File: config.mk
export PLATFORM = asap7
export DESIGN_NAME = cnn_mac_seq
export DESIGN_NICKNAME = d
export VERILOG_FILES = /design/src/rtl/cnn_mac_seq.sv
export SDC_FILE = /design/constraint.sdc
export NUM_CORES = 1
export LEC_CHECK = 0
export BUFFER_PORTS_ARGS = -buffer_cell BUFx4_ASAP7_75t_R
export CORE_AREA = 1 1 18 14.8
export CORNER = TC
export CTS_BUF_LIST = BUFx2_ASAP7_75t_R
export DETAILED_ROUTE_END_ITERATION = 10
export DIE_AREA = 0 0 19 15.8
export RECOVER_POWER = 50
export SLEW_MARGIN = 20
export SYNTH_ARGS = -nofsm -noshare
export SYNTH_HDL_FRONTEND = slang
export SYNTH_SLANG_ARGS = --single-unit
File: constraint.sdc
# times in ps, capacitances in fF
create_clock -name clk -period 1150 [get_ports clk]
set_clock_uncertainty 20 [all_clocks]
set_input_delay 230 -clock clk [delete_from_list [all_inputs] [get_ports clk]]
set_output_delay 230 -clock clk [all_outputs]
set_load 1 [all_outputs]
File: src/rtl/cnn_mac_seq.sv
// Sequential 8-bit signed dot-product engine for CNN kernels: fetches weight/pixel
// pairs from a registered-read memory, one MAC every three cycles, optional ReLU.
module cnn_mac_seq #(
  parameter int N_TAPS = 9,
  parameter int W_BASE = 0,
  parameter int X_BASE = 16,
  parameter int ACC_W  = 20
) (
  input  logic                    clk,
  input  logic                    reset_n,
  input  logic                    start,
  input  logic                    relu_en,
  input  logic                    abort,
  output logic                    mem_cs,
  output logic                    mem_read,
  output logic [32:0]             mem_addr,
  input  logic [7:0]              mem_rdata,
  output logic                    busy,
  output logic                    done,
  output logic signed [ACC_W-1:0] result
);

  localparam logic [2:0] IDLE    = 3'd0;
  localparam logic [2:0] FETCH_W = 3'd1;
  localparam logic [2:0] FETCH_X = 3'd2;
  localparam logic [2:0] MAC     = 3'd3;
  localparam logic [2:0] DONE    = 3'd4;

  localparam logic [7:0] LAST_TAP = 8'(N_TAPS - 1);

  logic [2:0]              state;
  logic [7:0]              tap;
  logic signed [ACC_W-1:0] acc;
  logic signed [7:0]       weight;
  logic                    relu_lat;
  logic signed [15:0]      prod;
  logic signed [ACC_W-1:0] prod_ext;

  // Both operands are 8-bit signed, so the 16-bit product cannot overflow.
  assign prod     = weight * $signed(mem_rdata);
  assign prod_ext = {{(ACC_W-16){prod[15]}}, prod};

  always_ff @(posedge clk or negedge reset_n) begin
    if (!reset_n) begin
      state    <= IDLE;
      tap      <= '0;
      acc      <= '0;
      weight   <= '0;
      relu_lat <= 1'b0;
      result   <= '0;
    end else begin
      case (state)
        IDLE: begin
          if (start && !abort) begin
            state    <= FETCH_W;
            tap      <= '0;
            acc      <= '0;
            relu_lat <= relu_en;
          end
        end
        FETCH_W: state <= abort ? IDLE : FETCH_X;
        FETCH_X: begin
          if (abort) begin
            state <= IDLE;
          end else begin
            weight <= $signed(mem_rdata);
            state  <= MAC;
          end
        end
        MAC: begin
          if (abort) begin
            state <= IDLE;
          end else begin
            acc <= acc + prod_ext;
            if (tap == LAST_TAP) begin
              state <= DONE;
            end else begin
              tap   <= tap + 8'd1;
              state <= FETCH_W;
            end
          end
        end
        DONE: begin
          // An abort landing on the done cycle suppresses the result update too.
          if (!abort) begin
            result <= (relu_lat && acc < 0) ? '0 : acc;
          end
          state <= IDLE;
        end
        default: state <= IDLE;
      endcase
    end
  end

  always_comb begin
    mem_cs   = 1'b0;
    mem_read = 1'b0;
    mem_addr = '0;
    case (state)
      FETCH_W: begin
        mem_cs   = 1'b1;
        mem_read = 1'b1;
        mem_addr = 33'(W_BASE) + 33'(tap);
      end
      FETCH_X: begin
        mem_cs   = 1'b1;
        mem_read = 1'b1;
        mem_addr = 33'(X_BASE) + 33'(tap);
      end
      default: begin
        mem_cs   = 1'b0;
        mem_read = 1'b0;
        mem_addr = '0;
      end
    endcase
  end

  assign busy = (state != IDLE);
  assign done = (state == DONE) && !abort;

endmodule

; After elaboration in Yosys (flattened, before gate mapping)
; Cells that the tools add are included.
[word_totals]
register_bits = 60
in_bits = 13
output_inout_bits = 57
wordCells = 49
[op_classes]
n_addsub = 3
multipliers = 1
order_cmp = 1
n_eq_ne = 8
muxes = 16
n_bitwise = 1
reduce_logical = 13
[op_table]
columns = operator, count
row1 = 20-bit 2-to-1 mux, 3
row2 = 20-bit one-hot mux with 2 select lines, 1
row3 = 8-bit 2-to-1 mux, 3
row4 = 20-bit by 16-bit adder with 20-bit output, 1
row5 = "20-bit by 1-bit less-than comparator with 1-bit output, second input constant", 1
row6 = 9-bit one-hot mux with 2 select lines, 1
row7 = 8-bit by 8-bit multiplier with 16-bit output, 1
row8 = 8-bit one-hot mux with 2 select lines, 1
row9 = 3-bit one-hot mux with 4 select lines, 1
row10 = "5-bit by 8-bit adder with 9-bit output, first input constant", 1
row11 = 3-bit 2-to-1 mux, 3
row12 = "8-bit by 1-bit adder with 8-bit output, second input constant", 1
row13 = "8-bit by 4-bit equality test with 1-bit output, second input constant", 1
row14 = "3-bit by 2-bit equality test with 1-bit output, second input constant", 2
row15 = "2-bit inequality test, second input constant", 3
row16 = 2-bit AND reduction, 3
row17 = 2-bit 2-to-1 mux, 2
row18 = 4-bit AND reduction, 1
row19 = "3-bit by 1-bit equality test with 1-bit output, second input constant", 1
row20 = "3-bit equality test, second input constant", 1
row21 = 1-bit logical AND, 3
row22 = 3-bit logical NOT, 1
row23 = 3-bit AND reduction, 1
row24 = 3-bit nonzero test, 1
row25 = 5 further kinds, 5

; Longest topological paths before layout
; Gate-level depths: netlist (run 1).
[logic_depth]
word_depth = 4
mapped_depth = 24
ltp_nobuf = 23

; Worst setup path after synthesis (run 1)
; No wires, ideal clock.
[synth_timing]
kind = input to register
startpoint = input mem_rdata[4]
endpoint = register acc[18]
setup_ps = 21.5
t_arrival_ps = 949.9
required_time_ps = 1108.5
slack_ps = 158.6
cell_stages = 21
path_buffers = 2
path_cell_list = BUFx2 > BUFx2 > NAND2x1 > FAx1 > FAx1 > INVx1 > FAx1 > INVx1 > FAx1 > FAx1 > INVx1 > FAx1 > INVx1 > MAJx2 > AO21x1 > AO211x2 > AND4x1 > OA21x2 > OAI22x1 > XNOR2x2 > AO32x1
[synth_via]
elab_chain_cells = 4
[synth_rtl]
columns = item, line
row1 = from (decl), 17  ; input logic [7:0] mem_rdata,
row2 = 8-bit by 8-bit multiplier with 16-bit output, 40  ; assign prod = weight * $signed(mem_rdata);
row3 = 20-bit by 16-bit adder with 20-bit output, 74  ; acc <= acc + prod_ext;
row4 = 20-bit 2-to-1 mux, 71  ; if (abort) begin
row5 = 20-bit one-hot mux with 2 select lines, 52  ; case (state)
row6 = to (signal assigned), 74
row7 = to (decl), 33  ; logic signed [ACC_W-1:0] acc;
; No other way between the ends. The select of a mux whose other input is x is not followed.
; A chain may end at the register's enable or synchronous reset.

; Worst setup path after layout (run 1)
[layout_timing]
startpoint = input mem_rdata[2]
endpoint = register acc[18]
; The elaborated chain is that of the path after synthesis.

==> impl_metrics.json, run 1 <==
{
  "critical_path.cell_chain": "BUFx4 -> NAND2x1 -> FAx1 -> FAx1 -> INVx1 -> FAx1 -> INVx1 -> FAx1 -> FAx1 -> INVx1 -> FAx1 -> INVx1 -> MAJx2 -> AO21x1 -> AO211x2 -> AND4x1 -> OA21x2 -> OAI22x1 -> XNOR2x2 -> AO32x1",
  "die_x_um": 19,
  "cpMostUsedCell": "FAx1_ASAP7_75t_R",
  "grt_remaining_overflow": 0,
  "clk-insertion-delay-late_ps": 66,
  "tightestPinTransition_ps": 272,
  "route.detailed.drc": 0,
  "status": "finished, final reports clean",
  "vias_per_cell": 6.64,
  "timing.final.crit_share": 0.841,
  "synth.cells.most_frequent": "131 x INVx1_ASAP7_75t_R, 66 x FAx1_ASAP7_75t_R, 62 x XNOR2x2_ASAP7_75t_R",
  "period_needed_ps": 967,
  "route.vias.total": 6249,
  "slew_viol_final": 0,
  "worstPathMaxFanout": 15,
  "netlist.area_leader.share": 0.239,
  "netlist-cell-type-count": 40,
  "portBuffers": 45,
  "synthCells": 749,
  "fillers": 1259,
  "cts_resized": 0,
  "regArea_um2": 22.7,
  "fp.dieArea_um2": 300,
  "hold_path_class": "flop to flop",
  "drt-wirelength-per-cell_um": 1.88,
  "drt-pass1-iter-count": 4,
  "synth_ff_type": "DFFASRHQNx1_ASAP7_75t_R",
  "start_util": 0.416,
  "timing.setup.tns_ps": 0,
  "grt_setup_unrepaired": "no",
  "place.gp.congestion": 0.580,
  "row_count": 50,
  "antenna_cells_inserted": 0,
  "place.detailed.hpwl_um": 1470,
  "share_of_cells_above_drive_strength_1": 0.333,
  "synth_top_cell_by_area": "DFFASRHQNx1_ASAP7_75t_R",
  "numClockSinks": 60,
  "wl_um": 1770,
  "tritoncts": "built",
  "floorplan.core_area_um2": 229,
  "area_occupied_by_multi_input_gates_um2": 62.5,
  "cts_setup_buffers": 0,
  "cp-end-kind": "flop",
  "mappedNetlistArea_um2": 95.2,
  "synth_sequential_area_ratio": 0.239,
  "clockBufferDepth": 2,
  "cts_root_buffer": "BUFx2_ASAP7_75t_R",
  "num_io_pins": 70,
  "synth.most_common_cell": "INVx1_ASAP7_75t_R",
  "critical_path_type": "primary input to flop",
  "antenna_left": 0,
  "num-nets-final": 915,
  "cts_htree_levels": 3,
  "most_area_consuming_cells_after_synthesis": "DFFASRHQNx1_ASAP7_75t_R 24%, FAx1_ASAP7_75t_R 14%, XNOR2x2_ASAP7_75t_R 10%",
  "cts-buffers-inserted": 9,
  "total_number_of_yosys_warnings": 1,
  "hold_vio_cnt_final": 0,
  "vias_in_the_first_global_route": 5727,
  "cts.hold.buffers_added": 0,
  "grt_max_degree": 61,
  "initialDrtViolationCount": 129,
  "syn2layout_area_growth_pct": 8.93,
  "worst_setup_path_start_kind": "primary input",
  "crit_path_max_incr_delay_ps": 95,
  "die_h_um": 15.8,
  "timing.fmax_ghz": 1.03,
  "critical_path.slowest_cell": "FAx1_ASAP7_75t_R",
  "setup_viol": 0,
  "critPathRequiredTime_ps": 1176,
  "cap_violations": 0,
  "global_route_wire_length_before_repair_um": 2950,
  "track_usage": 0.0762,
  "slew_headroom": 0.150,
  "asyncSetResetFlopFracSynth": 1.00,
  "signal_arrival_time_at_the_worst_endpoint_ps": 993,
  "ys_ff_latch": 60,
  "syn_avg_cell_area_um2": 0.127,
  "cts.reportedPaths.clkPinSlew_ps": 36
}
==> worst max-delay path: cells and delay by family <==
family | cells | cell delay [ps]
AND/OR/NAND/NOR | 2 | 65
adder cells (fa/ha/maj) | 7 | 411
buffers and inverters | 5 | 123
XOR/XNOR | 1 | 32
AO/OA/AOI/OAI | 5 | 125
==> kinds of logic (layout without fill, tap and decap cells) <==
family	count (synthesis)	in the layout	share of synthesized area
compound gates	135	135	0.168
xor+xnor	77	77	0.130
fa+ha+maj	80	80	0.161
buf+inv	187	197	0.104
flops	60	60	0.239
other cells	2	84	0.000919
simple gates	208	208	0.198
==> stage by stage <==
stage / cells / hold WS, ps / utilization / instance area, µm² / setup slack, ps
floorplan: 831 / 34.8 / - / 98.8 / 159
global placement: 925 / 36.6 / 0.448 / 102 / 133
detailed placement: 925 / 37.0 / 0.448 / 102 / 115
CTS: 941 / 34.6 / 0.453 / 104 / 187
global route: 941 / 35.5 / 0.453 / 104 / 150
finish: 941 / 33.7 / 0.453 / 104 / 183
==> final cells by class <==
class                      instances  area share
multi-input combinational        500       0.603
sequential                        60       0.219
inverter                         133      0.0564
timing repair buffer              48      0.0464
tie                               84      0.0354
tap                              100      0.0281
clock buffer                      10     0.00703
clock inverter                     6     0.00464
==> per-layer routing <==
layer,wire length [µm],up-vias,GRT usage
M2,854,3553,0.213
M7,0,-,0
M5,34,0,0.0137
M6,0,0,0
M4,167,43,0.0255
M3,711,339,0.124
M1,-,2314,-
==> path summary, 6_finish.rpt <==
| kind | start | to | slack [ps] | cells after the start |
|---|---|---|---|---|
| worst min register to register | result[17] | result[17] | 34 | 1 |
| worst min-delay path | result[17] | result[17] | 34 | 1 |
| max in group asynchronous | reset_n | weight[4] | 858 | 1 |
| worst max register to register | weight[7] | acc[18] | 207 | 21 |
| min in group asynchronous | reset_n | result[0] | 198 | 1 |
| worst max-delay path | mem_rdata[2] | acc[18] | 183 | 20 |
==> cell usage in the layout, fill, tap and decap left out, types with 15 or more instances in the layout <==
| master | Yosys | final |
|---|---|---|
| INVx1_ASAP7_75t_R | 131 | 131 |
| FAx1_ASAP7_75t_R | 66 | 66 |
| XNOR2x2_ASAP7_75t_R | 62 | 62 |
| DFFASRHQNx1_ASAP7_75t_R | 60 | 60 |
| TIEHIx1_ASAP7_75t_R | 1 | 60 |
| AND2x2_ASAP7_75t_R | 57 | 57 |
| NAND2x1_ASAP7_75t_R | 49 | 49 |
| BUFx4_ASAP7_75t_R | 0 | 44 |
| OAI21x1_ASAP7_75t_R | 41 | 41 |
| OR3x1_ASAP7_75t_R | 35 | 35 |
| OA21x2_ASAP7_75t_R | 29 | 29 |
| TIELOx1_ASAP7_75t_R | 1 | 24 |
| AO21x1_ASAP7_75t_R | 20 | 20 |
| OR2x2_ASAP7_75t_R | 16 | 16 |
| NOR2x1_ASAP7_75t_R | 15 | 15 |
==> state kept, by name, indices dropped and copies added, names as in the netlist <==
register,count
relu_lat,1
acc,20
result,20
state,3
tap,8
weight,8
Power of run 1 is not shown: default switching activity piles up to over one toggle a cycle in this logic, so the estimate is an artifact.
==> run 2, diff against run 1 <==
--- a/config.mk
+++ b/config.mk
@@ -5,12 +5,13 @@
 export SDC_FILE = /design/constraint.sdc
 export NUM_CORES = 1
 export LEC_CHECK = 0
+export ABC_AREA = 1
 export BUFFER_PORTS_ARGS = -buffer_cell BUFx4_ASAP7_75t_R
-export CORE_AREA = 1 1 18 14.8
+export CORE_AREA = 1 1 17.8 14.7
 export CORNER = TC
 export CTS_BUF_LIST = BUFx2_ASAP7_75t_R
 export DETAILED_ROUTE_END_ITERATION = 10
-export DIE_AREA = 0 0 19 15.8
+export DIE_AREA = 0 0 18.8 15.7
 export RECOVER_POWER = 50
 export SLEW_MARGIN = 20
 export SYNTH_ARGS = -nofsm -noshare
==> constraint.sdc (replaced) <==
# times in ps, capacitances in fF
create_clock -name clk -period 990 [get_ports clk]
set_clock_uncertainty 20 [all_clocks]
set_input_delay 198 -clock clk [delete_from_list [all_inputs] [get_ports clk]]
set_output_delay 198 -clock clk [all_outputs]
set_load 1 [all_outputs]
==> run 2 against run 1 <==
- via count is 3.4% higher
- highest routed layer unchanged
- global-route usage grew 0.34 points
- hold slack better by 0.57 ps
- final area shrank 1.3%
- non-clock buffer count shrank 1
- critical endpoint is now acc[19]
- routed wire length rose by 3.7%
- critical path depth stayed put
- die area shrank 1.7%
- count of clock-buffer cells in the layout is 1 lower
- synthesized cell count grew 5.2%
- sequential share of layout area increased by 0.28 points
- worst setup slack got worse by 33 ps
==> impl_metrics.json, run 2 <==
{
  "status": "finished, final reports clean",
  "slew_headroom": 0.154,
  "cp-end-kind": "flop",
  "critical_path_type": "primary input to flop",
  "antenna_cells_inserted": 0,
  "die_x_um": 18.8,
  "cap_violations": 0,
  "portBuffers": 45,
  "syn_avg_cell_area_um2": 0.119,
  "fp.dieArea_um2": 295,
  "critPathRequiredTime_ps": 1015,
  "place.detailed.hpwl_um": 1520,
  "wl_um": 1830,
  "timing.rr.end": "acc[19]",
  "mostFrequentLayoutCells": "178 x INVx1_ASAP7_75t_R, 67 x NOR2x1_ASAP7_75t_R, 66 x FAx1_ASAP7_75t_R",
  "worstSetupEndpoint": "acc[19]",
  "start_util": 0.415,
  "floorplan.core_area_um2": 226,
  "antenna_left": 0,
  "synth.most_common_cell": "INVx1_ASAP7_75t_R",
  "synth.cells.most_frequent": "178 x INVx1_ASAP7_75t_R, 67 x NOR2x1_ASAP7_75t_R, 66 x FAx1_ASAP7_75t_R",
  "clockBufferDepth": 2,
  "signal_arrival_time_at_the_worst_endpoint_ps": 865,
  "instances_no_fill": 982,
  "num-nets-final": 956,
  "grt_setup_unrepaired": "no",
  "synth_sequential_area_ratio": 0.243,
  "timing.final.crit_share": 0.848,
  "cts_setup_buffers": 0,
  "synth_top_cell_by_area": "DFFASRHQNx1_ASAP7_75t_R",
  "initialDrtViolationCount": 154,
  "vias_per_cell": 6.58,
  "most_area_consuming_cells_after_synthesis": "DFFASRHQNx1_ASAP7_75t_R 24%, FAx1_ASAP7_75t_R 14%, XOR2x2_ASAP7_75t_R 8.7%",
  "setup_viol": 0,
  "period_needed_ps": 840,
  "grt_max_degree": 61,
  "cts.hold.buffers_added": 0,
  "clk-insertion-delay-late_ps": 66,
  "track_usage": 0.0796,
  "asyncSetResetFlopFracSynth": 1.00,
  "reg2reg_slack_ps": 197,
  "drt-pass1-iter-count": 4,
  "cts-buffers-inserted": 9,
  "vias_in_the_first_global_route": 5745,
  "regArea_um2": 22.7,
  "syn2layout_area_growth_pct": 9.26,
  "timing.setup.tns_ps": 0,
  "cts.reportedPaths.clkPinSlew_ps": 36,
  "layout_top_registers": "acc (20), result (20)",
  "layout.cells.most_common": "INVx1_ASAP7_75t_R",
  "cts_htree_levels": 3,
  "worstPathMaxFanout": 12,
  "route.detailed.drc": 0,
  "hold_vio_cnt_final": 0,
  "numClockSinks": 60,
  "area_occupied_by_multi_input_gates_um2": 58.3,
  "total_number_of_yosys_warnings": 1,
  "ys_ff_latch": 60,
  "tritoncts": "built",
  "netlist-cell-type-count": 40,
  "crit_start": "mem_rdata[0]",
  "r2r_cells": 19,
  "row_count": 50,
  "slew_viol_final": 0,
  "post-place-cells": 966,
  "route.vias.total": 6460,
  "share_of_cells_above_drive_strength_1": 0.200,
  "worst_setup_path_start_kind": "primary input",
  "launch_instance_of_the_worst_register_to_register_path": "weight[7]",
  "global_route_wire_length_before_repair_um": 2980,
  "cts_resized": 0,
  "timing.fmax_ghz": 1.19,
  "synth_ff_type": "DFFASRHQNx1_ASAP7_75t_R",
  "synthCells": 788,
  "min_path_cells": 1,
  "num_io_pins": 70,
  "mappedNetlistArea_um2": 93.7,
  "tightestPinTransition_ps": 271,
  "fillers": 1248,
  "die_h_um": 15.7,
  "place.gp.congestion": 0.587,
  "grt_remaining_overflow": 0,
  "hold_path_class": "flop to flop",
  "cts_root_buffer": "BUFx2_ASAP7_75t_R",
  "drt-wirelength-per-cell_um": 1.87,
  "netlist.area_leader.share": 0.243
}
run 2: worst min-delay path by stage:
stage,to,from,slack (ps)
after CTS,acc[17],acc[17],34
after detailed placement,acc[17],acc[17],37
final,acc[17],acc[17],34
after floorplan,acc[17],acc[17],35
after global placement,acc[17],acc[17],37
after global routing,acc[0],acc[0],37
run 2: kinds of logic (layout without fill, tap and decap cells):
logic type      after synthesis  after routing  share of synthesized area
other cells                   2             84                   0.000934
buf+inv                     237            249                      0.134
xor+xnor                     60             60                      0.103
compound gates              142            142                      0.159
fa+ha+maj                    68             68                      0.147
simple gates                219            219                      0.214
flops                        60             60                      0.243
run 2: area by class of cell:
cell class,instances,area share
Multi-Input combinational cell,489,0.570
Sequential cell,60,0.222
Inverter,186,0.0828
Timing Repair Buffer,47,0.0463
Tie cell,84,0.0359
Tap cell,100,0.0285
Clock inverter,7,0.00798
Clock buffer,9,0.00641
run 2: metal layers:
layer | track usage | vias up | wire, µm | part of all wire
M7 | 0 | - | 0 | 0
M1 | - | 2332 | - | -
M6 | 0 | 0 | 0 | 0
M4 | 0.0287 | 43 | 193 | 0.11
M3 | 0.134 | 387 | 791 | 0.43
M2 | 0.217 | 3698 | 813 | 0.44
M5 | 0.0142 | 0 | 34 | 0.019
run 2: through the flow:
step,hold slack (ps),utilization,cell area (µm²),setup WS (ps)
floorplan,34.8,-,97.3,131
global placement,36.7,0.447,101,89.2
detailed placement,36.8,0.447,101,80.9
CTS,34.3,0.453,102,153
global route,37.1,0.453,102,127
finish,34.2,0.453,102,150
run 2: worst max-delay path, cell delays in order:
cell	delay, ps
BUFx4_ASAP7_75t_R	32
INVx2_ASAP7_75t_R	20
OA21x2_ASAP7_75t_R	27
OAI21x1_ASAP7_75t_R	15
BUFx3_ASAP7_75t_R	36
XOR2x2_ASAP7_75t_R	43
FAx1_ASAP7_75t_R	124
XOR2x2_ASAP7_75t_R	65
FAx1_ASAP7_75t_R	69
XOR2x2_ASAP7_75t_R	51
AO21x1_ASAP7_75t_R	25
NAND2x1_ASAP7_75t_R	16
NOR2x1_ASAP7_75t_R	19
NAND2x1_ASAP7_75t_R	17
OAI21x1_ASAP7_75t_R	16
NOR2x1_ASAP7_75t_R	17
AOI21x1_ASAP7_75t_R	18
OAI21x1_ASAP7_75t_R	15
AND2x2_ASAP7_75t_R	23
OAI21x1_ASAP7_75t_R	11
Power of run 2 is left out for the same reason.
